This run uses the ASAP7 PDK with modified .lib files. The gates' delay, capacitance and power values were changed, so the results differ from those of the original ASAP7. The other PDK files (.lef, .gds, wire RC) are unchanged.

===== src/rtl/mem_arbiter_if.sv =====
// Requester-side bus of the memory arbiter: one request/response lane per requester.
interface mem_arbiter_if #(
  parameter int REQUESTERS = 2,
  parameter int ADDR_W     = 16
);
  logic [REQUESTERS-1:0] req;
  logic [REQUESTERS-1:0] we;
  logic [REQUESTERS-1:0] bw;
  logic [REQUESTERS-1:0] lock;
  logic [ADDR_W-1:0]     addr  [REQUESTERS];
  logic [15:0]           wdata [REQUESTERS];
  logic [REQUESTERS-1:0] gnt;
  logic [REQUESTERS-1:0] rvalid;
  logic [15:0]           rdata [REQUESTERS];
  logic [REQUESTERS-1:0] err;

  modport master (
    output req, we, bw, lock, addr, wdata,
    input  gnt, rvalid, rdata, err
  );

  modport slave (
    input  req, we, bw, lock, addr, wdata,
    output gnt, rvalid, rdata, err
  );
endinterface


===== src/rtl/mem_arbiter.sv =====
// Round-robin arbiter with lock sharing one byte-addressable 16-bit memory
// between up to four requesters; steers byte lanes and flags misaligned words.
module mem_arbiter #(
  parameter int REQUESTERS = 2,
  parameter int ADDR_W     = 16,
  parameter int LOCK_MAX   = 8
) (
  input  logic              clk,
  input  logic              rst,
  mem_arbiter_if.slave      bus,
  output logic              mem_rd,
  output logic [1:0]        mem_wr,
  output logic [ADDR_W-1:0] rd_addr,
  output logic [ADDR_W-1:0] wr_addr,
  output logic [15:0]       wr_data,
  input  logic [15:0]       mem_rd_data
);

  localparam int CNT_W = $clog2(LOCK_MAX + 1);

  // Index of the requester visited at position ofs of the search starting after base.
  function automatic logic [1:0] rr_idx(input logic [1:0] base, input int ofs);
    int s;
    s = (int'(base) + 1 + ofs) % REQUESTERS;
    return 2'(s);
  endfunction

  // Registered state
  logic [1:0]            last_q, last_d;
  logic [CNT_W-1:0]      lock_cnt_q, lock_cnt_d;
  logic                  rd_pend_q, rd_pend_d;
  logic [1:0]            rd_id_q, rd_id_d;
  logic                  rd_bw_q, rd_bw_d;
  logic                  rd_lane_q, rd_lane_d;
  logic [REQUESTERS-1:0] err_q, err_d;

  // Requester inputs padded to four lanes so a 2-bit index is always in range
  logic [3:0]        req_pad_s, we_pad_s, bw_pad_s, lock_pad_s;
  logic [ADDR_W-1:0] addr_pad_s  [4];
  logic [15:0]       wdata_pad_s [4];

  // Arbitration and access decode
  logic              gnt_any_s;
  logic              locked_s;
  logic [1:0]        gnt_idx_s;
  logic [3:0]        gnt_pad_s;
  logic [ADDR_W-1:0] sel_addr_s;
  logic [15:0]       sel_wdata_s;
  logic              sel_we_s, sel_bw_s;
  logic              misalign_s;
  logic              mem_rd_s;
  logic [1:0]        mem_wr_s;
  logic [ADDR_W-1:0] word_idx_s;
  logic [15:0]       wr_data_s;

  // Read response formatting
  logic [15:0]           fmt_s;
  logic [REQUESTERS-1:0] rvalid_s;
  logic [15:0]           rdata_s [REQUESTERS];

  // Widen the requester bus to four lanes, unused lanes idle.
  always_comb begin
    req_pad_s  = 4'(bus.req);
    we_pad_s   = 4'(bus.we);
    bw_pad_s   = 4'(bus.bw);
    lock_pad_s = 4'(bus.lock);
    for (int i = 0; i < 4; i++) begin
      addr_pad_s[i]  = '0;
      wdata_pad_s[i] = 16'h0000;
    end
    for (int i = 0; i < REQUESTERS; i++) begin
      addr_pad_s[i]  = bus.addr[i];
      wdata_pad_s[i] = bus.wdata[i];
    end
  end

  // Pick the winner: the locked holder while its lock budget lasts, else round-robin after last.
  always_comb begin
    gnt_any_s = 1'b0;
    locked_s  = 1'b0;
    gnt_idx_s = 2'd0;
    // lock_cnt of zero means nothing has been granted since reset, so no holder exists
    if ((lock_cnt_q != '0) && (lock_cnt_q < CNT_W'(LOCK_MAX)) &&
        req_pad_s[last_q] && lock_pad_s[last_q]) begin
      gnt_any_s = 1'b1;
      locked_s  = 1'b1;
      gnt_idx_s = last_q;
    end else begin
      for (int i = 0; i < REQUESTERS; i++) begin
        if (!gnt_any_s && req_pad_s[rr_idx(last_q, i)]) begin
          gnt_any_s = 1'b1;
          gnt_idx_s = rr_idx(last_q, i);
        end
      end
    end
    gnt_pad_s = 4'b0000;
    if (gnt_any_s) begin
      gnt_pad_s[gnt_idx_s] = 1'b1;
    end else begin
      gnt_pad_s = 4'b0000;
    end
  end

  // Drive memory controls for the granted access; misaligned words touch nothing.
  always_comb begin
    sel_addr_s  = addr_pad_s[gnt_idx_s];
    sel_wdata_s = wdata_pad_s[gnt_idx_s];
    sel_we_s    = we_pad_s[gnt_idx_s];
    sel_bw_s    = bw_pad_s[gnt_idx_s];
    misalign_s  = gnt_any_s && !sel_bw_s && sel_addr_s[0];
    word_idx_s  = gnt_any_s ? {1'b0, sel_addr_s[ADDR_W-1:1]} : '0;
    mem_rd_s    = gnt_any_s && !sel_we_s && !misalign_s;
    mem_wr_s    = 2'b00;
    if (gnt_any_s && sel_we_s && !misalign_s) begin
      if (sel_bw_s) begin
        mem_wr_s = sel_addr_s[0] ? 2'b10 : 2'b01;
      end else begin
        mem_wr_s = 2'b11;
      end
    end else begin
      mem_wr_s = 2'b00;
    end
    if (sel_bw_s) begin
      wr_data_s = {sel_wdata_s[7:0], sel_wdata_s[7:0]};
    end else begin
      wr_data_s = sel_wdata_s;
    end
  end

  // Next state: grant history, lock budget, pending read context and error pulse.
  always_comb begin
    last_d     = last_q;
    lock_cnt_d = lock_cnt_q;
    rd_pend_d  = mem_rd_s;
    rd_id_d    = rd_id_q;
    rd_bw_d    = rd_bw_q;
    rd_lane_d  = rd_lane_q;
    err_d      = '0;
    if (gnt_any_s) begin
      last_d     = gnt_idx_s;
      lock_cnt_d = locked_s ? (lock_cnt_q + CNT_W'(1)) : CNT_W'(1);
    end else begin
      last_d     = last_q;
      lock_cnt_d = lock_cnt_q;
    end
    if (mem_rd_s) begin
      rd_id_d   = gnt_idx_s;
      rd_bw_d   = sel_bw_s;
      rd_lane_d = sel_addr_s[0];
    end else begin
      rd_id_d   = rd_id_q;
      rd_bw_d   = rd_bw_q;
      rd_lane_d = rd_lane_q;
    end
    for (int i = 0; i < REQUESTERS; i++) begin
      if (misalign_s && (gnt_idx_s == 2'(i))) begin
        err_d[i] = 1'b1;
      end else begin
        err_d[i] = 1'b0;
      end
    end
  end

  // State register; reset makes the last requester "most recent" so requester 0 wins first.
  always_ff @(posedge clk or posedge rst) begin
    if (rst) begin
      last_q     <= 2'(REQUESTERS - 1);
      lock_cnt_q <= '0;
      rd_pend_q  <= 1'b0;
      rd_id_q    <= 2'd0;
      rd_bw_q    <= 1'b0;
      rd_lane_q  <= 1'b0;
      err_q      <= '0;
    end else begin
      last_q     <= last_d;
      lock_cnt_q <= lock_cnt_d;
      rd_pend_q  <= rd_pend_d;
      rd_id_q    <= rd_id_d;
      rd_bw_q    <= rd_bw_d;
      rd_lane_q  <= rd_lane_d;
      err_q      <= err_d;
    end
  end

  // Format memory read data for the requester whose read is returning this cycle.
  always_comb begin
    if (rd_bw_q) begin
      fmt_s = {8'h00, (rd_lane_q ? mem_rd_data[15:8] : mem_rd_data[7:0])};
    end else begin
      fmt_s = mem_rd_data;
    end
    for (int i = 0; i < REQUESTERS; i++) begin
      rvalid_s[i] = rd_pend_q && (rd_id_q == 2'(i));
      rdata_s[i]  = rvalid_s[i] ? fmt_s : 16'h0000;
    end
  end

  assign bus.gnt    = gnt_pad_s[REQUESTERS-1:0];
  assign bus.rvalid = rvalid_s;
  assign bus.rdata  = rdata_s;
  assign bus.err    = err_q;
  assign mem_rd     = mem_rd_s;
  assign mem_wr     = mem_wr_s;
  assign rd_addr    = word_idx_s;
  assign wr_addr    = word_idx_s;
  assign wr_data    = wr_data_s;

endmodule


===== src/flat_wrapper.sv =====
// flat-port wrapper written by rule: the top's interface ports become plain ports
module mem_arbiter_flat 
#(
  parameter int REQUESTERS = 2,
  parameter int ADDR_W     = 16,
  parameter int LOCK_MAX   = 8
)
  (clk, rst, mem_rd, mem_wr, rd_addr, wr_addr, wr_data, mem_rd_data, bus_req, bus_we, bus_bw, bus_lock, bus_addr, bus_wdata, bus_gnt, bus_rvalid, bus_rdata, bus_err);
  mem_arbiter_if #(.REQUESTERS(REQUESTERS), .ADDR_W(ADDR_W)) bus_i ();
  input  logic clk;
  input  logic rst;
  output logic mem_rd;
  output logic [1:0] mem_wr;
  output logic [ADDR_W-1:0] rd_addr;
  output logic [ADDR_W-1:0] wr_addr;
  output logic [15:0] wr_data;
  input  logic [15:0] mem_rd_data;
  input wire logic [$bits(bus_i.req)-1:0] bus_req;
  input wire logic [$bits(bus_i.we)-1:0] bus_we;
  input wire logic [$bits(bus_i.bw)-1:0] bus_bw;
  input wire logic [$bits(bus_i.lock)-1:0] bus_lock;
  input wire logic [$bits(bus_i.addr)-1:0] bus_addr;
  input wire logic [$bits(bus_i.wdata)-1:0] bus_wdata;
  output wire logic [$bits(bus_i.gnt)-1:0] bus_gnt;
  output wire logic [$bits(bus_i.rvalid)-1:0] bus_rvalid;
  output wire logic [$bits(bus_i.rdata)-1:0] bus_rdata;
  output wire logic [$bits(bus_i.err)-1:0] bus_err;
  assign bus_i.req = bus_req;
  assign bus_i.we = bus_we;
  assign bus_i.bw = bus_bw;
  assign bus_i.lock = bus_lock;
  assign bus_i.addr = {>>{bus_addr}};
  assign bus_i.wdata = {>>{bus_wdata}};
  assign bus_gnt = bus_i.gnt;
  assign bus_rvalid = bus_i.rvalid;
  assign bus_rdata = {>>{bus_i.rdata}};
  assign bus_err = bus_i.err;
  mem_arbiter #(.REQUESTERS(REQUESTERS), .ADDR_W(ADDR_W), .LOCK_MAX(LOCK_MAX)) u_core (.clk(clk), .rst(rst), .bus(bus_i), .mem_rd(mem_rd), .mem_wr(mem_wr), .rd_addr(rd_addr), .wr_addr(wr_addr), .wr_data(wr_data), .mem_rd_data(mem_rd_data));
endmodule

===== config.mk =====
export PLATFORM = asap7
export DESIGN_NAME = mem_arbiter_flat
export DESIGN_NICKNAME = d
export VERILOG_FILES = /design/src/rtl/mem_arbiter_if.sv /design/src/rtl/mem_arbiter.sv /design/src/flat_wrapper.sv
export SDC_FILE = /design/constraint.sdc
export NUM_CORES = 1
export LEC_CHECK = 0
export ABC_AREA = 1
export BC_NLDM_LIB_FILES = /design/modified/asap7sc7p5t_AO_RVT_FF_nldm_211120.lib /design/modified/asap7sc7p5t_INVBUF_RVT_FF_nldm_220122.lib /design/modified/asap7sc7p5t_OA_RVT_FF_nldm_211120.lib /design/modified/asap7sc7p5t_SIMPLE_RVT_FF_nldm_211120.lib /design/modified/asap7sc7p5t_SEQ_RVT_FF_nldm_220123.lib
export BUFFER_PORTS_ARGS = -buffer_cell BUFx2_ASAP7_75t_R
export CAP_MARGIN = 10
export CORE_ASPECT_RATIO = 0.9
export CORE_MARGIN = 0.5
export CORE_UTILIZATION = 38
export CORNER = BC
export DETAILED_ROUTE_END_ITERATION = 6
export GPL_TIMING_DRIVEN = 0
export PLACE_DENSITY = 0.8
export SYNTH_ARGS = -nofsm -noshare
export SYNTH_HDL_FRONTEND = slang
export SYNTH_SLANG_ARGS = --single-unit

===== constraint.sdc =====
# times in ps, capacitances in fF
create_clock -name clk -period 220 [get_ports clk]
set_input_delay 44 -clock clk [delete_from_list [all_inputs] [get_ports clk]]
set_output_delay 44 -clock clk [all_outputs]
set_load 1 [all_outputs]

===== asap7_excerpts/config.mk =====
# Excerpt of asap7/config.mk
# The design's config.mk overrides what is set with ?=.
export DONT_USE_CELLS          = *x1p*_ASAP7* *xp*_ASAP7*
export DONT_USE_CELLS          += SDF* ICG*
export IO_PLACER_H             ?= M4
export IO_PLACER_V             ?= M5
export MIN_ROUTING_LAYER       ?= M2
export MIN_CLK_ROUTING_LAYER   ?= M4
export MAX_ROUTING_LAYER       ?= M7

===== asap7_excerpts/tech.lef =====
# Excerpt of asap7/lef/asap7_tech_1x_201209.lef
LAYER M1
  TYPE ROUTING ;
  DIRECTION VERTICAL ;
  PITCH 0.036 ;
  WIDTH 0.018 ;
END M1
LAYER M2
  TYPE ROUTING ;
  DIRECTION HORIZONTAL ;
  WIDTH 0.018 ;
  PITCH 0.045 0.036 ;
END M2
LAYER M3
  TYPE ROUTING ;
  DIRECTION VERTICAL ;
  PITCH 0.036 ;
  WIDTH 0.018 ;
END M3
LAYER M4
  TYPE ROUTING ;
  DIRECTION HORIZONTAL ;
  PITCH 0.048 ;
  WIDTH 0.024 ;
END M4
LAYER M5
  TYPE ROUTING ;
  DIRECTION VERTICAL ;
  PITCH 0.048 ;
  WIDTH 0.024 ;
END M5
LAYER M6
  TYPE ROUTING ;
  DIRECTION HORIZONTAL ;
  PITCH 0.064 ;
  WIDTH 0.032 ;
END M6
LAYER M7
  TYPE ROUTING ;
  DIRECTION VERTICAL ;
  PITCH 0.064 ;
  WIDTH 0.032 ;
  TYPE ROUTING ;
  DIRECTION VERTICAL ;
END M7
# Excerpt of asap7/lef/asap7sc7p5t_28_R_1x_220121a.lef
SITE asap7sc7p5t
  CLASS CORE ;
  SIZE 0.054 BY 0.270 ;
END asap7sc7p5t

===== asap7_excerpts/setRC.tcl =====
# Excerpt of asap7/setRC.tcl
# Resistance in kohm and capacitance in fF, per um of wire. Final timing uses extracted values instead.
set_layer_rc -layer M2 -resistance 4.62311E-02 -capacitance 1.84542E-01
set_layer_rc -layer M3 -resistance 3.63251E-02 -capacitance 1.53955E-01
set_layer_rc -layer M4 -resistance 2.03083E-02 -capacitance 1.89434E-01
set_layer_rc -layer M5 -resistance 1.93005E-02 -capacitance 1.71593E-01
set_layer_rc -layer M6 -resistance 1.18619E-02 -capacitance 1.76146E-01
set_layer_rc -layer M7 -resistance 1.25311E-02 -capacitance 1.47030E-01
set_wire_rc -signal -resistance 3.23151E-02 -capacitance 1.73323E-01
set_wire_rc -clock -resistance 5.13971E-02 -capacitance 1.44549E-01

===== asap7_excerpts/modified/cells.lib =====
/* modified .lib (not the original values) */
/* Excerpt of the modified library that the flow read. Cells: for some kinds of gate, the type with
   the most total area after synthesis of run 1. Some cells of the worst setup path after layout of
   run 1 are included. Some of that path's arcs have their delay table, with only the index points
   near the path's slews and loads. Where several tables fit an arc's edges, the slowest sets its
   delay; tables that set no delay on this path are left out. The other tables are samples, cut to
   their first index points. All files have the units and conditions of the first. Other cells,
   attributes and tables are omitted. */
/* /design/modified/asap7sc7p5t_AO_RVT_FF_nldm_211120.lib (modified) */
library (asap7sc7p5t_AO_RVT_FF_nldm_211120) {
  delay_model : table_lookup;
  capacitive_load_unit (1,ff);
  leakage_power_unit : "1pW";
  time_unit : "1ps";
  voltage_unit : "1V";
  nom_voltage : 0.77;
  lu_table_template (delay_template_7x7_x1) {
    variable_1 : input_net_transition;
    variable_2 : total_output_net_capacitance;
  }
  power_lut_template (power_template_7x7_x1) {
    variable_1 : input_transition_time;
    variable_2 : total_output_net_capacitance;
  }
  cell (AOI21x1_ASAP7_75t_R) {
    area : 0.11664;
    leakage_power () {
      value : 46.8597;
    }
    pin (Y) {
      direction : output;
      function : "(!A1 * !B) + (!A2 * !B)";
      max_capacitance : 23.04;
      timing () {
        related_pin : "B";
        timing_sense : negative_unate;
        timing_type : combinational;
        when : "(A1 * !A2)";
        cell_rise (delay_template_7x7_x1) {
          index_1 ("5, 10, 20");
          index_2 ("0.72, 1.44, 2.88, 5.76");
          values ( \
            "8.25593, 10.3226, 14.4196, 22.4205", \
            "9.8586, 11.9492, 16.0218, 24.062", \
            "12.4743, 15.1016, 19.4912, 27.5675" \
          );
        }
      }
      internal_power () {
        related_pin : "B";
        when : "(!A1 * !A2)";
        rise_power (power_template_7x7_x1) {
          index_1 ("5, 10");
          index_2 ("0.36, 0.72, 1.44");
          values ( \
            "0.47096, 0.477894, 0.4851", \
            "0.463034, 0.466881, 0.473667" \
          );
        }
      }
    }
    pin (A1) {
      direction : input;
      capacitance : 1.02903;
    }
    pin (A2) {
      direction : input;
      capacitance : 0.904509;
    }
    pin (B) {
      direction : input;
      capacitance : 1.03054;
    }
  }
}
/* /design/modified/asap7sc7p5t_INVBUF_RVT_FF_nldm_220122.lib (modified) */
library (asap7sc7p5t_INVBUF_RVT_FF_nldm_211120) {
  lu_table_template (delay_template_7x7_x1) {
    variable_1 : input_net_transition;
    variable_2 : total_output_net_capacitance;
  }
  cell (BUFx2_ASAP7_75t_R) {
    area : 0.0729;
    leakage_power () {
      value : 54.7965;
    }
    pin (Y) {
      direction : output;
      function : "A";
      max_capacitance : 92.16;
    }
    pin (A) {
      direction : input;
      capacitance : 0.68668;
    }
  }
  cell (BUFx3_ASAP7_75t_R) {
    area : 0.08748;
    pin (Y) {
      direction : output;
      function : "A";
      max_capacitance : 92.16;
      timing () {
        related_pin : "A";
        timing_sense : positive_unate;
        timing_type : combinational;
        cell_rise (delay_template_7x7_x1) {
          index_1 ("5, 10, 20, 40");
          index_2 ("1.44, 2.88, 5.76");
          values ( \
            "7.88739, 9.02408, 10.9946", \
            "8.9269, 10.0488, 12.0118", \
            "10.7613, 11.8966, 13.8682", \
            "13.19, 14.3674, 16.3611" \
          );
        }
      }
    }
    pin (A) {
      direction : input;
      capacitance : 0.82528;
    }
  }
  cell (INVx1_ASAP7_75t_R) {
    area : 0.04374;
    leakage_power () {
      value : 19.8959;
    }
    pin (Y) {
      direction : output;
      function : "!A";
      max_capacitance : 46.08;
    }
    pin (A) {
      direction : input;
      capacitance : 0.594833;
    }
  }
  cell (INVx3_ASAP7_75t_R) {
    area : 0.0729;
    pin (Y) {
      direction : output;
      function : "!A";
      max_capacitance : 92.16;
      timing () {
        related_pin : "A";
        timing_sense : negative_unate;
        timing_type : combinational;
        cell_rise (delay_template_7x7_x1) {
          index_1 ("20, 40, 80");
          index_2 ("2.88, 5.76");
          values ( \
            "11.649, 16.0206", \
            "15.573, 21.4558", \
            "20.9106, 28.8608" \
          );
        }
      }
    }
    pin (A) {
      direction : input;
      capacitance : 1.70472;
    }
  }
}
/* /design/modified/asap7sc7p5t_OA_RVT_FF_nldm_211120.lib (modified) */
library (asap7sc7p5t_OA_RVT_FF_nldm_211120) {
  lu_table_template (delay_template_7x7_x1) {
    variable_1 : input_net_transition;
    variable_2 : total_output_net_capacitance;
  }
  cell (OA211x2_ASAP7_75t_R) {
    area : 0.11664;
    leakage_power () {
      value : 78.0077;
    }
    pin (Y) {
      direction : output;
      function : "(A1 * B * C) + (A2 * B * C)";
      max_capacitance : 92.16;
      timing () {
        related_pin : "A1";
        timing_sense : positive_unate;
        timing_type : combinational;
        cell_rise (delay_template_7x7_x1) {
          index_1 ("5, 10, 20");
          index_2 ("1.44, 2.88, 5.76");
          values ( \
            "24.1988, 27.8044, 33.7595", \
            "25.9734, 29.4594, 35.4431", \
            "29.3901, 32.9608, 38.922" \
          );
        }
      }
    }
    pin (A1) {
      direction : input;
      capacitance : 0.643988;
    }
    pin (A2) {
      direction : input;
      capacitance : 0.678799;
    }
    pin (B) {
      direction : input;
      capacitance : 0.52005;
    }
    pin (C) {
      direction : input;
      capacitance : 0.532241;
    }
  }
}
/* /design/modified/asap7sc7p5t_SIMPLE_RVT_FF_nldm_211120.lib (modified) */
library (asap7sc7p5t_SIMPLE_RVT_FF_nldm_250407) {
  lu_table_template (delay_template_7x7) {
    variable_1 : input_net_transition;
    variable_2 : total_output_net_capacitance;
  }
  power_lut_template (power_template_7x7) {
    variable_1 : input_transition_time;
    variable_2 : total_output_net_capacitance;
  }
  cell (AND2x2_ASAP7_75t_R) {
    area : 0.08748;
    cell_leakage_power : 53.0059;
    leakage_power () {
      value : 53.0059;
    }
    pin (Y) {
      direction : output;
      function : "(A * B)";
      max_capacitance : 92.16;
      timing () {
        related_pin : "A";
        timing_sense : positive_unate;
        timing_type : combinational;
        cell_rise (delay_template_7x7) {
          index_1 ("5, 10");
          index_2 ("1.44, 2.88, 5.76");
          values ( \
            "11.4346, 13.3926, 16.7701", \
            "12.1979, 14.154, 17.527" \
          );
        }
      }
      internal_power () {
        related_pin : "B";
        rise_power (power_template_7x7) {
          index_1 ("5, 10, 20");
          index_2 ("1.44, 2.88");
          values ( \
            "0.710293, 0.734012", \
            "0.699553, 0.720286", \
            "0.686036, 0.69886" \
          );
        }
      }
    }
    pin (A) {
      direction : input;
      capacitance : 0.542906;
    }
    pin (B) {
      direction : input;
      capacitance : 0.553931;
    }
  }
  cell (NAND2x1_ASAP7_75t_R) {
    area : 0.08748;
    cell_leakage_power : 57.688;
    leakage_power () {
      value : 57.688;
    }
    pin (Y) {
      direction : output;
      function : "(!A) + (!B)";
      max_capacitance : 46.08;
      timing () {
        related_pin : "A";
        timing_sense : negative_unate;
        timing_type : combinational;
        cell_rise (delay_template_7x7) {
          index_1 ("5, 10");
          index_2 ("0.72, 1.44, 2.88");
          values ( \
            "7.67739, 9.65963, 13.5128", \
            "9.30004, 11.2941, 15.1735" \
          );
        }
      }
    }
    pin (A) {
      direction : input;
      capacitance : 1.18688;
    }
    pin (B) {
      direction : input;
      capacitance : 1.1886;
    }
  }
  cell (NOR2x1_ASAP7_75t_R) {
    area : 0.08748;
    cell_leakage_power : 31.1936;
    leakage_power () {
      value : 31.1936;
    }
    pin (Y) {
      direction : output;
      function : "(!A * !B)";
      max_capacitance : 46.08;
      timing () {
        related_pin : "B";
        timing_sense : negative_unate;
        timing_type : combinational;
        cell_fall (delay_template_7x7) {
          index_1 ("10, 20, 40");
          index_2 ("0.72, 1.44");
          values ( \
            "6.02968, 7.71147", \
            "7.48875, 9.71253", \
            "9.44877, 12.3394" \
          );
        }
      }
    }
    pin (A) {
      direction : input;
      capacitance : 0.958707;
    }
    pin (B) {
      direction : input;
      capacitance : 0.971687;
    }
  }
  cell (NOR2x2_ASAP7_75t_R) {
    area : 0.1458;
    pin (Y) {
      direction : output;
      function : "(!A * !B)";
      max_capacitance : 92.16;
      timing () {
        related_pin : "B";
        timing_sense : negative_unate;
        timing_type : combinational;
        cell_rise (delay_template_7x7) {
          index_1 ("5, 10, 20");
          index_2 ("1.44, 2.88, 5.76, 11.52");
          values ( \
            "5.17664, 6.85908, 10.0959, 16.4511", \
            "6.3583, 8.14258, 11.3935, 17.7698", \
            "7.86889, 10.2324, 14.059, 20.468" \
          );
        }
        cell_fall (delay_template_7x7) {
          index_1 ("20, 40");
          index_2 ("1.44, 2.88, 5.76");
          values ( \
            "7.59474, 9.82005, 13.3848", \
            "9.55987, 12.4526, 17.113" \
          );
        }
      }
    }
    pin (A) {
      direction : input;
      capacitance : 1.85531;
    }
    pin (B) {
      direction : input;
      capacitance : 1.95939;
    }
  }
  cell (TIEHIx1_ASAP7_75t_R) {
    area : 0.04374;
    cell_leakage_power : 0.622689;
    leakage_power () {
      value : 0.622689;
    }
    pin (H) {
      direction : output;
      function : "1";
    }
  }
  cell (XOR2x2_ASAP7_75t_R) {
    area : 0.16038;
    cell_leakage_power : 105.672;
    leakage_power () {
      value : 105.672;
    }
    pin (Y) {
      direction : output;
      function : "(A * !B) + (!A * B)";
      max_capacitance : 92.16;
      timing () {
        related_pin : "A";
        timing_sense : non_unate;
        timing_type : combinational;
        cell_rise (delay_template_7x7) {
          index_1 ("5, 10");
          index_2 ("1.44, 2.88, 5.76");
          values ( \
            "23.0015, 25.5757, 29.9579", \
            "24.4626, 27.0409, 31.4222" \
          );
        }
      }
    }
    pin (A) {
      direction : input;
      capacitance : 1.21491;
    }
    pin (B) {
      direction : input;
      capacitance : 1.31972;
    }
  }
}
/* /design/modified/asap7sc7p5t_SEQ_RVT_FF_nldm_220123.lib (modified) */
library (asap7sc7p5t_SEQ_RVT_FF_nldm_220123) {
  lu_table_template (delay_template_7x7) {
    variable_1 : input_net_transition;
    variable_2 : total_output_net_capacitance;
  }
  power_lut_template (passive_power_template_7x1) {
    variable_1 : input_transition_time;
  }
  cell (DFFASRHQNx1_ASAP7_75t_R) {
    area : 0.37908;
    leakage_power () {
      value : 148.723;
    }
    pin (QN) {
      direction : output;
      function : "IQN";
      max_capacitance : 46.08;
      timing () {
        related_pin : "CLK";
        timing_sense : non_unate;
        timing_type : rising_edge;
        cell_fall (delay_template_7x7) {
          index_1 ("5, 10, 20");
          index_2 ("1.44, 2.88, 5.76");
          values ( \
            "34.3746, 39.7431, 47.9314", \
            "35.6812, 41.0503, 49.2362", \
            "38.0578, 43.4342, 51.6205" \
          );
        }
      }
    }
    pin (CLK) {
      direction : input;
      capacitance : 0.477994;
      internal_power () {
        when : "(!D * !RESETN * !SETN * !QN)";
        rise_power (passive_power_template_7x1) {
          index_1 ("5, 10");
          values ( \
            "0.36126, 0.356033" \
          );
        }
      }
    }
    pin (D) {
      direction : input;
      capacitance : 0.592258;
    }
    pin (RESETN) {
      direction : input;
      capacitance : 0.762764;
    }
    pin (SETN) {
      direction : input;
      capacitance : 1.10624;
    }
    ff (IQN,IQNN) {
      clear : "!SETN";
      clocked_on : "CLK";
      next_state : "!D";
      preset : "!RESETN";
    }
  }
}

# results with the modified .lib
-- Word-level counts from Yosys, hierarchy flattened
Index checks and enable logic that the tools add are counted.
- register bits: 13
- bits of input ports: 90
- logic and storage cells: 85
- add/subtract/negate cells: 3
- magnitude comparators: 7
- equality and inequality tests: 2
- multiplexer cells: 41
- bitwise logic cells: 3
- reductions and logical operators: 22
- operators with widths (cell ; count):
    $mux 16 ; 8
    $bmux 16 s2 ; 2
    $add 32x2->32 const B ; 1
    $logic_and 1x1->1 ; 15
    $mux 15 ; 1
    $mux 1 ; 14
    $mux 2 ; 7
    $bmux 1 s2 ; 6
    $lt 2x3->1 const B ; 4
    $mux 8 ; 1
    $add 4x1->4 const B ; 1
    $eq 2x1->1 const B ; 2
    $logic_not 1->1 ; 4
    $logic_not 2->1 ; 2
    $lt 4x4->1 const B ; 1
    $mux 4 ; 1
    $reduce_bool 4->1 ; 1
    $add 2x1->3 const B ; 1
    $ge 3x3->1 const B ; 1
    $not 2->3 ; 1
    $demux 1 s2 ; 1
    $ge 2x1->1 const B ; 1
    $and 1x1->1 ; 1
    $and 1x1->1 const A ; 1

-- Logic depth before layout (Yosys ltp)
Gate-level depths: netlist of run 1.
- depth after elaboration: 18
- depth in mapped cells: 11
- mapped depth without buffers: 11

-- Worst setup path after synthesis of run 1
No wires, ideal clock.
- path type: reg2out
- start: reg u_core.last_q[0]
- end: out wr_data[13]
- arrival time: 179.1 ps
- required time: 176.0 ps
- slack: -3.1 ps
- cell stages (with the launch flop): 12
- path buffers: 1
- cells stage by stage: DFFASRHQNx1 INVx3 NOR2x1 NOR2x2 AND3x1 NOR2x2 NOR2x2 NOR2x2 INVx8 BUFx12f NOR2x2 AOI21x1
- word-level cells in the longest chain between the ends: 15
- RTL lines (element ; RTL line ; text):
    start, declared ; mem_arbiter.sv:29 ; logic [1:0] last_q, last_d;
    start signal, assigned ; mem_arbiter.sv:167 ; last_q <= 2'(REQUESTERS - 1);
    start signal, assigned ; mem_arbiter.sv:175 ; last_q <= last_d;
    parallel branches: the longest is 9 deep, another holds $add 32x2->32 ; -- ;
    $mux 2 * ; mem_arbiter.sv:83 ; if ((lock_cnt_q != '0) && (lock_cnt_q < CNT_W'(LOCK_MAX)) &&
    $not 2->3 (implied by the code) ; mem_arbiter.sv:107 ; sel_wdata_s = wdata_pad_s[gnt_idx_s];
    $bmux 16 s2 ; mem_arbiter.sv:107 ;
    $mux 16 (implied by the code) (2 in a row) ; mem_arbiter.sv:107 ;
    $mux 16 * ; mem_arbiter.sv:123 ; if (sel_bw_s) begin
    end, declared ; flat_wrapper.sv:16 ; output logic [15:0] wr_data;
Mark *: on every way between the ends. The select of a mux whose other input is x is not followed.

-- Final worst setup path of run 1
- start: reg u_core.last_q[0]
- end: out wr_data[11]
The elaborated chain is that of the path after synthesis.

-- The excerpt's cells in the synthesized netlist of run 1
- instances and area (library cell ; count ; total area (um^2)):
    DFFASRHQNx1 ; 11 ; 4.170
    AND2x2 ; 45 ; 3.937
    AOI21x1 ; 30 ; 3.499
    NOR2x1 ; 38 ; 3.324
    BUFx2 ; 32 ; 2.333
    OA211x2 ; 16 ; 1.866
    INVx1 ; 34 ; 1.487
    NOR2x2 ; 9 ; 1.312
    NAND2x1 ; 7 ; 0.612
    XOR2x2 ; 1 ; 0.160
    INVx3 ; 1 ; 0.073
    TIEHIx1 ; 1 ; 0.044
    other types (8) ; 48 ; 5.059
    all cells ; 273 ; 27.877

-- Slew, load and delay along the final worst setup path of run 1
With extracted wires. A load is pins plus wire; the timer also models wire resistance, so a delay can differ from the table's value at that load.
- path type: reg2out
- launch clock arrival: 19.6 ps
- arc by arc (library cell ; pins ; edges ; input wire delay (ps) ; input slew (ps) ; fanout ; load (fF) ; arc delay (ps)):
    DFFASRHQNx1 ; CLK to QN ; rise to fall ; 0.0 ; 9.7 ; 3 ; 3.86 ; 43.5
    INVx3 ; A to Y ; fall to rise ; 0.5 ; 28.1 ; 4 ; 4.67 ; 16.2
    NOR2x2 ; A to Y ; rise to fall ; 0.3 ; 20.8 ; 1 ; 2.03 ; 10.0
    NOR2x2 ; B to Y ; fall to rise ; 0.2 ; 10.6 ; 5 ; 5.36 ; 10.8
    AOI21x1 ; A2 to Y ; rise to fall ; 0.8 ; 17.7 ; 2 ; 3.51 ; 15.3
    NOR2x2 ; A to Y ; fall to rise ; 0.5 ; 24.3 ; 5 ; 5.14 ; 13.3
    BUFx3 ; A to Y ; rise to rise ; 0.5 ; 18.2 ; 3 ; 5.14 ; 12.8
    BUFx6f ; A to Y ; rise to rise ; 0.5 ; 9.9 ; 5 ; 9.79 ; 10.4
    NOR2x1 ; B to Y ; rise to fall ; 1.6 ; 11.0 ; 1 ; 1.19 ; 7.3
    AOI21x1 ; B to Y ; fall to rise ; 0.1 ; 8.4 ; 2 ; 2.89 ; 15.5
    NOR2x2 ; B to Y ; rise to fall ; 0.2 ; 24.5 ; 1 ; 1.22 ; 7.6
    AOI21x1 ; B to Y ; fall to rise ; 0.1 ; 8.1 ; 1 ; 1.04 ; 10.1
    BUFx2 ; A to Y ; rise to rise ; 0.1 ; 13.2 ; 1 ; 1.30 ; 10.2
- arrival time: 208.1 ps
- required time: 176.0 ps
- slack: -32.1 ps

# results with the modified .lib
==> qor.yml, run 1 <==
status:
  status: "finished with violations"
  violations: "setup timing"
floorplanning:
  initial_core_util: 0.397
  die_h_um: 9.13
  rows: 29
  core_region_area_um2: 70.2
  dieArea_um2: 91.5
  die_x_um: 10.0
  ios: 179
clocking:
  cts_buffers: 3
  clk_pin_slew_ps: 10
  clk_latency_ps: 20
  cts.htree.levels: 1
  cts_sinks: 11
  clk_root_buffer_cell: "BUFx2"
  cts_tree: "done"
  clockBufferDepth: 2
  hold_buffers: 0
synth:
  ys_async_sr_fraction: 1.00
  ys_seq_area_frac: 0.150
  syn-cell-area_um2: 27.9
  synth_most_common_cell: "AND2x2"
  netlist_top_cells_area: "DFFASRHQNx1 (15%), AND2x2 (14%), AOI21x1 (13%)"
  syn_area_per_cell_um2: 0.102
  ys_ff_latch: 11
  ys_types: 20
  synth_warnings: 1
  yosysTopAreaCellShare: 0.150
  synth_ff_type: "DFFASRHQNx1"
  synth_common_cells: "AND2x2 (45), NOR2x1 (38), INVx1 (34)"
  yosysTopAreaCell: "DFFASRHQNx1"
  syn_inst: 273
sta:
  fin_crit_ps: 252
  maxSlewViolCount: 0
  holdWs_ps: 31.9
  worst_pin_slew_ps: 87.8
  finClkSkew_ps: 0.995
  setup_slack_ps: -32.1
  final-setup-viol-count: 50
  fmax_mhz: 3970
  finalCritPeriodShare: 1.15
  rsz0062_at_grt: "true"
  hold_viol: 0
  slew_headroom: 0.726
power:
  p_clk_frac: 0.026
  power_frac_comb: 0.905
  p_int_mw: 1.32
  peakVddDrop_v: 0.00859
  finalPower_mw: 2.12
  power.switching_mw: 0.807
  p_per_area_nw_per_um2: 45600
  p_seq_frac: 0.070
  switching_share: 0.380
  power.leakage_nw: 18.5
finish:
  final_util: 0.663
  diodes: 0
  nets: 570
  stdcell_area_um2: 46.5
  areaGrowthSynthToFinish_pct: 66.8
  nFillCells: 398
  drive_above_1_share: 0.718
grt:
  grt_pass1_vias: 3108
  grt_usage: 0.106
  grt_overflow_total: 0
  grt_max_degree: 12
  grt_pass1_wl_um: 1320
worst_setup_path:
  worst_setup_path_end_kind: "output port"
  rr_worst_depth: 12
  path_class: "reg -> out"
  crit_arrival_ps: 208
  cp.required_ps: 176
  cp-start-kind: "flip-flop"
  critPathMaxFanout: 5
routing:
  route.detailed.drc: 0
  viasPerCell: 5.59
  route.detailed.wl_per_inst_um: 1.47
  drt_wl_total_um: 792
  dr.pass1.iters: 2
  ant_nets: 0
  drt_iter0_markers: 22
  vias: 3004
placed_design:
  hpwl_um: 675
  dp_worst_setup_slack_ps: -30.3
  gp_congestion: 0.564
  port_buffers: 176
  placed_area_um2: 43.0
run:
  drv_cap: 0
hold_path:
  hold_class: "in -> reg"
  hold_depth: 2
[critical path, stage by stage (launching register included)]
cell and delay [ps]:
DFFASRHQNx1 44, INVx3 16, NOR2x2 10, NOR2x2 11, AOI21x1 15, NOR2x2 13
BUFx3 13, BUFx6f 10, NOR2x1 7, AOI21x1 15, NOR2x2 8, AOI21x1 10
BUFx2 10
[placed cells by master (no fill, tap or decap)]
cell type	Yosys	layout
AND2x2	45	45
AND3x1	19	17
AND3x2	0	1
AND3x4	0	1
AO32x1	3	3
AOI21x1	30	30
BUFx12f	1	1
BUFx2	32	201
BUFx3	0	17
BUFx4	0	1
BUFx4f	0	1
BUFx6f	0	6
DFFASRHQNx1	11	11
INVx1	34	33
INVx2	1	3
INVx3	1	1
INVx8	1	1
NAND2x1	7	5
NAND2x2	0	2
NOR2x1	38	19
NOR2x2	9	28
NOR3x1	5	4
NOR3x2	0	1
OA211x2	16	16
OA21x2	17	17
TIEHIx1	1	11
TIELOx1	1	2
XOR2x2	1	1
[layer usage]
metal / wire, um / up-vias / track usage
M7: 0 / - / 0
M6: 0 / 0 / 0
M5: 62 / 0 / 0.0503
M4: 129 / 85 / 0.0593
M3: 353 / 242 / 0.202
M2: 247 / 1421 / 0.211
M1: - / 1256 / -
[registers in the layout, summed over array words and instances, names as in the netlist]
register,flops
u_core.lock_cnt_q,4
u_core.rd_lane_q,1
u_core.last_q,1
u_core.rd_bw_q,1
u_core.rd_id_q,1
u_core.bus.err,2
u_core.rd_pend_q,1
[cell type report]
class,count,area (um^2),share of cell area
Multi-Input combinational cell,190,20.7,0.446
Timing Repair Buffer,191,14.5,0.312
Sequential cell,11,4.17,0.0897
Buffer,33,2.77,0.0596
Inverter,37,1.79,0.0386
Tap cell,58,1.69,0.0364
Tie cell,13,0.569,0.0122
Clock buffer,3,0.219,0.00470
Clock inverter,1,0.0437,0.000940
[repair_timing]
item,in CTS,in global routing
gates resized for setup,27,17
setup buffers,11,3
pin swaps,10,5
endpoints found under the setup margin,66,50
gates cloned,1,1
[power by group through the flow]
stage,registers (mW),clock network [mW],logic [mW]
finish,0.148,0.0546,1.92
global route,0.150,0.0578,1.99
CTS,0.148,0.0548,1.84
detailed placement,0.148,0,1.62
global placement,0.147,0,1.61
floorplan,0.145,0,1.11
[path summary, 6_finish.rpt]
check	start	endpoint	slack [ps]
worst max register to register	u_core.last_q[0]	u_core.rd_id_q[0]	21
worst max-delay path	u_core.last_q[0]	wr_data[11]	-32
max in group asynchronous	rst	u_core.last_q[0]	148
worst min-delay path	bus_addr[0]	u_core.bus.err[1]	32
worst min register to register	u_core.rd_lane_q	u_core.rd_lane_q	40
min in group asynchronous	rst	u_core.lock_cnt_q[3]	41
[metrics by stage]
step	setup TNS, ps	instances
after floorplan	0	284
after global placement	-649	518
after detailed placement	-714	518
after CTS	-977	534
after global routing	-1472	537
final	-1151	537
[logic make-up after synthesis]
family	count (synthesis)	share of synthesized area
simple gates	123	0.418
buf+inv	70	0.156
compound gates	66	0.267
flops	11	0.150
other cells	2	0.00314
xor+xnor	1	0.00575
Power figures use the tool's default switching activity.
==> run 2: changes to the inputs <==
--- a/config.mk
+++ b/config.mk
@@ -5,7 +5,7 @@
 export SDC_FILE = /design/constraint.sdc
 export NUM_CORES = 1
 export LEC_CHECK = 0
-export ABC_AREA = 1
+export ABC_AREA = 0
 export BC_NLDM_LIB_FILES = /design/modified/asap7sc7p5t_AO_RVT_FF_nldm_211120.lib /design/modified/asap7sc7p5t_INVBUF_RVT_FF_nldm_220122.lib /design/modified/asap7sc7p5t_OA_RVT_FF_nldm_211120.lib /design/modified/asap7sc7p5t_SIMPLE_RVT_FF_nldm_211120.lib /design/modified/asap7sc7p5t_SEQ_RVT_FF_nldm_220123.lib
 export BUFFER_PORTS_ARGS = -buffer_cell BUFx2_ASAP7_75t_R
 export CAP_MARGIN = 10
@@ -15,7 +15,7 @@
 export CORNER = BC
 export DETAILED_ROUTE_END_ITERATION = 6
 export GPL_TIMING_DRIVEN = 0
-export PLACE_DENSITY = 0.8
+export PLACE_DENSITY_LB_ADDON = 0.15
 export SYNTH_ARGS = -nofsm -noshare
 export SYNTH_HDL_FRONTEND = slang
 export SYNTH_SLANG_ARGS = --single-unit
# results with the modified .lib
==> run 2 against run 1 <==
  * The run still ends with setup timing unresolved
  * Cell count decreased by 1.7%
  * Core utilization grew 2.8 points
  * Register-to-register slack worse by 18 ps
  * Sequential power is 26% lower
  * Critical path depth decreased by 3
  * Count of clock-buffer cells in the layout is the same
  * Clock power barely moved
  * Fmax down 6.5%
  * Worst setup slack got worse by 18 ps
  * Synthesized cell count decreased by 6.2%
  * Critical path type unchanged
==> qor.yml, run 2 <==
power:
  p_int_mw: 0.829  # -37%
  p_per_area_nw_per_um2: 25600  # -44%
  finalPower_mw: 1.23  # -42%
  power_frac_comb: 0.866  # -0.039
  switching_share: 0.327  # -0.0529
  p_seq_frac: 0.089  # +0.019
  p_clk_frac: 0.044  # +0.018
  power.leakage_nw: 20.2  # +9.2%
  power.switching_mw: 0.403  # -50%
  peakVddDrop_v: 0.00579  # -33%
clocking:
  clk_root_buffer_cell: "BUFx2"
  clk_latency_ps: 20  # about the same
  hold_buffers: 0  # unchanged
  clockBufferDepth: 2  # unchanged
  cts_sinks: 11  # unchanged
  clk_pin_slew_ps: 10  # about the same
  cts_tree: "done"
  cts_buffers: 3  # unchanged
  cts.htree.levels: 1  # unchanged
worst_setup_path:
  crit_end: "mem_rd"
  crit_arrival_ps: 226  # +18 ps
  crit_family: "compound AO/OA/AOI/OAI gates"
  cp_num_cells: 9  # -3
  cp_cell_sequence: "BUFx3 -> AND2x4 -> AO32x1 -> AO21x1 -> BUFx3 -> OA211x2 -> AO221x1 -> INVx1 -> BUFx2"
  ff2ff_setup_slack_ps: 3  # -18 ps
  critPathMaxFanout: 7  # +2
  critPathBufInv: 4  # unchanged
  timing.rr.end: "u_core.rd_bw_q"
  rr_worst_depth: 13  # +1
  cp.required_ps: 176  # about the same
  cp-start-kind: "flip-flop"
  r2r-start: "u_core.last_q[0]"
  path_class: "reg -> out"
  crit_start: "u_core.last_q[0]"
  worst_setup_path_end_kind: "output port"
  cpPeakStageDelay_ps: 35  # -9 ps
  cpMostUsedCell: "BUFx3"
  cp_slowest_cell: "OA211x2"
placed_design:
  hpwl_um: 671  # -0.56%
  gp_congestion: 0.568  # +0.67%
  placed_area_um2: 42.7  # -0.61%
  dp_worst_setup_slack_ps: -58.2  # -27.9 ps
  port_buffers: 176  # unchanged
floorplanning:
  dieArea_um2: 90.8  # -0.75%
  die_x_um: 9.99  # -0.38%
  initial_core_util: 0.396  # -0.000932
  rows: 29  # unchanged
  core_region_area_um2: 69.8  # -0.60%
  ios: 179  # unchanged
  die_h_um: 9.09  # -0.37%
finish:
  drive_above_1_share: 0.726  # +0.00737
  diodes: 0  # unchanged
  stdcell_area_um2: 48.2  # +3.5%
  final_util: 0.690  # +0.0276
  final_common_cell: "BUFx2"
  nFillCells: 407  # +2.3%
  largest_reg_flops: 4  # unchanged
  layout_common_cells: "BUFx2 (153), BUFx3 (74), AND3x1 (49)"
  areaGrowthSynthToFinish_pct: 74.2
  nets: 561  # -1.6%
  top_register: "u_core.lock_cnt_q"
synth:
  synth_common_cells: "AND3x1 (50), BUFx2 (38), AND2x2 (36)"
  syn-cell-area_um2: 27.6  # -0.84%
  synth_warnings: 1  # unchanged
  ys_async_sr_fraction: 1.00  # unchanged
  netlist_top_cells_area: "AND3x1 (16%), DFFASRHQNx1 (15%), OA21x2 (13%)"
  syn_inst: 256  # -6.2%
  synth_most_common_cell: "AND3x1"
  synth_ff_type: "DFFASRHQNx1"
  ys_types: 33  # +65%
  ys_ff_latch: 11  # unchanged
  syn_area_per_cell_um2: 0.108  # +5.7%
  yosysTopAreaCell: "AND3x1"
  ys_seq_area_frac: 0.151  # +0.00126
  yosysTopAreaCellShare: 0.158  # +0.00865
routing:
  dr.pass1.iters: 2  # unchanged
  route.detailed.wl_per_inst_um: 1.62  # +9.9%
  drt_iter0_markers: 60  # +170%
  drt_wl_total_um: 856  # +8.1%
  route.detailed.drc: 0  # unchanged
  vias: 3351  # +12%
  viasPerCell: 6.35  # +13%
  ant_nets: 0  # unchanged
hold_path:
  hold_class: "in -> reg"
  hold_depth: 2  # unchanged
sta:
  fin_tns_setup_ps: -2053  # -902 ps
  fin_crit_ps: 270  # +17.6 ps
  setup_slack_ps: -49.8  # -17.6 ps
  finClkSkew_ps: 1.21  # +0.216 ps
  final-setup-viol-count: 51  # +2.0%
  finalCritPeriodShare: 1.23  # +0.0802
  worst_pin_slew_ps: 79.3  # -8.50 ps
  fmax_mhz: 3710  # -6.5%
  rsz0062_at_grt: "true"
  slew_headroom: 0.752  # +0.0266
  maxSlewViolCount: 0  # unchanged
  hold_viol: 0  # unchanged
run:
  drv_cap: 0  # unchanged
grt:
  grt_pass1_wl_um: 1350  # +2.4%
  grt_overflow_total: 0  # unchanged
  grt_usage: 0.114  # +0.00762
  grt_max_degree: 12  # unchanged
  grt_pass1_vias: 3234  # +4.1%
status:
  violations: "setup timing"
  status: "finished with violations"
==> run 2: cell families after synthesis <==
kind of cell              synth area share
buffers and inverters                0.124
other                              0.00316
AOI/OAI and AO/OA                    0.364
and+or+nand+nor                      0.352
xor gates and xnor gates           0.00580
DFF                                  0.151
==> run 2: power by group through the flow <==
stage | logic, mW | clock network, mW | registers [mW]
3_5_place_dp | 0.860 | 0 | 0.121
5_1_grt | 1.10 | 0.0573 | 0.111
3_3_place_gp | 0.856 | 0 | 0.121
4_1_cts | 1.06 | 0.0549 | 0.110
2_1_floorplan | 0.574 | 0 | 0.119
6_report | 1.07 | 0.0548 | 0.110
==> run 2: timing repair <==
item / CTS / global route
resized for setup: 107 / 7
endpoints found under the setup margin: 55 / 53
setup buffers: 20 / 1
pin swaps: 40 / 22
gates cloned: 3 / 1
==> run 2: final cells by class <==
type	count	area, um^2	area share
tie cells	13	0.569	0.0118
multi-input cells	192	21.3	0.442
repair buffers	200	15.9	0.331
clock inverters	1	0.0437	0.000908
flip-flops and latches	11	4.17	0.0866
inverters	11	0.496	0.0103
clock buffers	3	0.219	0.00454
plain buffers	39	3.75	0.0778
well taps	58	1.69	0.0351
==> run 2: worst reg2reg max path: stages (launching register included) <==
cell         delay (ps)
DFFASRHQNx1          34
BUFx3                11
AND2x4               12
BUFx3                 8
AOI22x1              14
OR3x2                33
BUFx6f               11
NAND2x2              10
BUFx6f               12
BUFx12f              11
BUFx6f                9
BUFx3                 8
AOI211x1             16
OAI22x1              17
==> run 2: how the worst min path moves through the flow <==
stage	from	endpoint	slack, ps
after CTS	bus_addr[0]	u_core.bus.err[1]	30
after detailed placement	u_core.rd_id_q[0]	u_core.rd_id_q[0]	37
final	bus_addr[0]	u_core.bus.err[1]	30
after floorplan	u_core.rd_id_q[0]	u_core.rd_id_q[0]	35
after global routing	bus_addr[0]	u_core.bus.err[1]	30
after global placement	u_core.rd_id_q[0]	u_core.rd_id_q[0]	36
==> run 2: per-stage QoR <==
step | hold slack [ps] | cells
after global routing | 30.0 | 528
final | 30.1 | 528
after detailed placement | 37.2 | 501
after floorplan | 34.7 | 267
after global placement | 36.4 | 501
after CTS | 30.0 | 527
==> run 2: per-layer routing <==
metal	track usage	wire length (um)	up-vias
M1	-	-	1302
M5	0.0567	85	0
M6	0	0	0
M3	0.225	383	282
M7	0	0	-
M4	0.0493	104	126
M2	0.224	283	1641
==> run 3: changes to the inputs <==
--- a/config.mk
+++ b/config.mk
@@ -16,6 +16,7 @@
 export DETAILED_ROUTE_END_ITERATION = 6
 export GPL_TIMING_DRIVEN = 0
 export PLACE_DENSITY_LB_ADDON = 0.15
+export SETUP_SLACK_MARGIN = 50.0
 export SYNTH_ARGS = -nofsm -noshare
 export SYNTH_HDL_FRONTEND = slang
 export SYNTH_SLANG_ARGS = --single-unit
# results with the modified .lib
==> run 3 against run 2 <==
  * The flow still finishes with violations (setup timing)
  * Global-route usage increased by 0.24 points
  * Worst hold slack improved by 1.7 ps
  * Combinational power increased by 12%
  * Clock power about the same
  * Clock skew increased by 0.19 ps
  * Non-clock buffer count increased by 15
==> qor.yml, run 3 (same netlist as run 2, synthesis figures left out) <==
sta:
  rsz0062_at_grt: "true"
  finalCritPeriodShare: 1.23  # +0.00669
  hold_viol: 0  # unchanged
  fin_crit_ps: 271  # +1.47 ps
  maxSlewViolCount: 0  # unchanged
  worst_pin_slew_ps: 78.4  # -0.928 ps
  setup_slack_ps: -51.2  # -1.47 ps
  slew_headroom: 0.755  # +0.00290
  finClkSkew_ps: 1.40  # +0.194 ps
  holdWs_ps: 31.8  # +1.66 ps
  final-setup-viol-count: 53  # +3.9%
  fmax_mhz: 3690  # -0.54%
routing:
  drt_wl_total_um: 881  # +2.9%
  route.detailed.wl_per_inst_um: 1.62  # about the same
  dr.pass1.iters: 4  # +2
  drt_iter0_markers: 15  # -75%
  vias: 3385  # +1.0%
  route.detailed.drc: 0  # unchanged
  viasPerCell: 6.23  # -1.8%
  ant_nets: 0  # unchanged
hold_path:
  hold_path_end: "u_core.bus.err[1]"
  hp-start: "bus_addr[0]"
  hold_class: "in -> reg"
  hold_depth: 2  # unchanged
grt:
  grt_max_degree: 12  # unchanged
  grt_overflow_total: 0  # unchanged
  grt_usage: 0.116  # +0.00239
  grt_pass1_vias: 3413  # +5.5%
  grt_pass1_wl_um: 1380  # +2.6%
worst_setup_path:
  ff2ff_setup_slack_ps: -5  # -8 ps
  critPathMaxFanout: 6  # -1
  worst_setup_path_end_kind: "output port"
  timing.rr.end: "u_core.rd_bw_q"
  rr_worst_depth: 13  # unchanged
  crit_arrival_ps: 227  # about the same
  r2r-start: "u_core.last_q[0]"
  cp.required_ps: 176  # about the same
  cp-start-kind: "flip-flop"
  path_class: "reg -> out"
finish:
  finalNonFillerCells: 543  # +2.8%
  layout_common_cells: "BUFx2 (131), BUFx3 (108), AND3x1 (50)"
  nets: 576  # +2.7%
  top_register: "u_core.lock_cnt_q"
  nFillCells: 401  # -1.5%
  multi_input_area_um2: 21.5  # +1.0%
  drive_above_1_share: 0.738  # +0.0126
  diodes: 0  # unchanged
  final_common_cell: "BUFx2"
  largest_reg_flops: 4  # unchanged
  final_util: 0.720  # +0.0301
  areaGrowthSynthToFinish_pct: 81.8
  register_area_um2: 4.17  # unchanged
power:
  power.leakage_nw: 21.5  # +6.1%
  peakVddDrop_v: 0.00657  # +14%
  p_per_area_nw_per_um2: 27100  # +5.9%
clocking:
  clockBufferDepth: 2  # unchanged
  clk_latency_ps: 20  # about the same
  cts_tree: "done"
  cts.htree.levels: 1  # unchanged
  clk_pin_slew_ps: 10  # about the same
  cts_buffers: 3  # unchanged
  clk_root_buffer_cell: "BUFx2"
  cts_sinks: 11  # unchanged
floorplanning:
  ios: 179  # unchanged
  die_h_um: 9.09  # unchanged
  rows: 29  # unchanged
  core_region_area_um2: 69.8  # unchanged
  die_x_um: 9.99  # unchanged
  initial_core_util: 0.396  # unchanged
  dieArea_um2: 90.8  # unchanged
placed_design:
  port_buffers: 176  # unchanged
  hpwl_um: 681  # +1.4%
  gp_congestion: 0.556  # -2.1%
  dp.cells: 501  # unchanged
run:
  drv_cap: 0  # unchanged
status:
  status: "finished with violations"
  violations: "setup timing"
==> run 3: layer usage <==
layer,share of wire,wire [um],global-route usage,vias up
M1,-,-,-,1332
M2,0.33,287,0.230,1639
M3,0.45,394,0.229,293
M4,0.13,116,0.0529,119
M5,0.093,82,0.0547,2
M6,0,0,0,0
M7,0,0,0,-
==> run 3: report_power, final <==
| part | internal [mW] | leakage [nW] | total, mW | switching, mW |
|---|---|---|---|---|
| Clock | 0.0302 | 0.0921 | 0.0550 | 0.0248 |
| Combinational | 0.805 | 20.4 | 1.20 | 0.393 |
| Sequential | 0.0978 | 0.956 | 0.109 | 0.0113 |
| Total | 0.933 | 21.5 | 1.36 | 0.429 |
==> run 3: timing repair <==
item,4_1_cts,5_1_grt
resized for setup,127,10
pin swaps,49,39
setup buffers,29,6
hold buffers,0,0
gates cloned,3,0
setup endpoints to repair,88,85
==> run 3: cell type report <==
class / count / share of cell area
multi-input cells: 192 / 0.428
repair buffers: 214 / 0.352
flip-flops and latches: 11 / 0.0830
plain buffers: 40 / 0.0769
well taps: 58 / 0.0337
tie cells: 13 / 0.0113
inverters: 11 / 0.0102
clock buffers: 3 / 0.00435
clock inverters: 1 / 0.000870
==> run 3: worst max-delay path by stage <==
stage	start	endpoint	slack, ps	cells past startpoint
global placement	u_core.last_q[0]	wr_addr[2]	-57	11
detailed placement	u_core.last_q[0]	mem_rd	-57	7
CTS	u_core.last_q[0]	mem_rd	-49	9
finish	u_core.last_q[0]	mem_rd	-51	9
global route	u_core.last_q[0]	mem_rd	-57	9
floorplan	u_core.last_q[0]	wr_addr[5]	-34	10
==> run 3: worst max-delay path, stage by stage (launching register included) <==
cell and delay (ps):
DFFASRHQNx1 33, BUFx3 12, AND2x4 11, AO32x1 27, AO21x1 21, BUFx3 12, OA211x2 35, AO221x1 29
INVx1 13, BUFx2 11
==> run 3: per-stage QoR <==
stage / TNS [ps] / instance area (um^2) / setup WS (ps) / total power [mW]
after floorplan: -1167 / 28.2 / -34.4 / 0.694
after global placement: -2271 / 42.7 / -56.9 / 0.978
after detailed placement: -2237 / 42.7 / -57.4 / 0.983
after CTS: -1781 / 49.5 / -49.0 / 1.32
after global routing: -2377 / 50.3 / -57.2 / 1.40
final: -2074 / 50.3 / -51.2 / 1.36
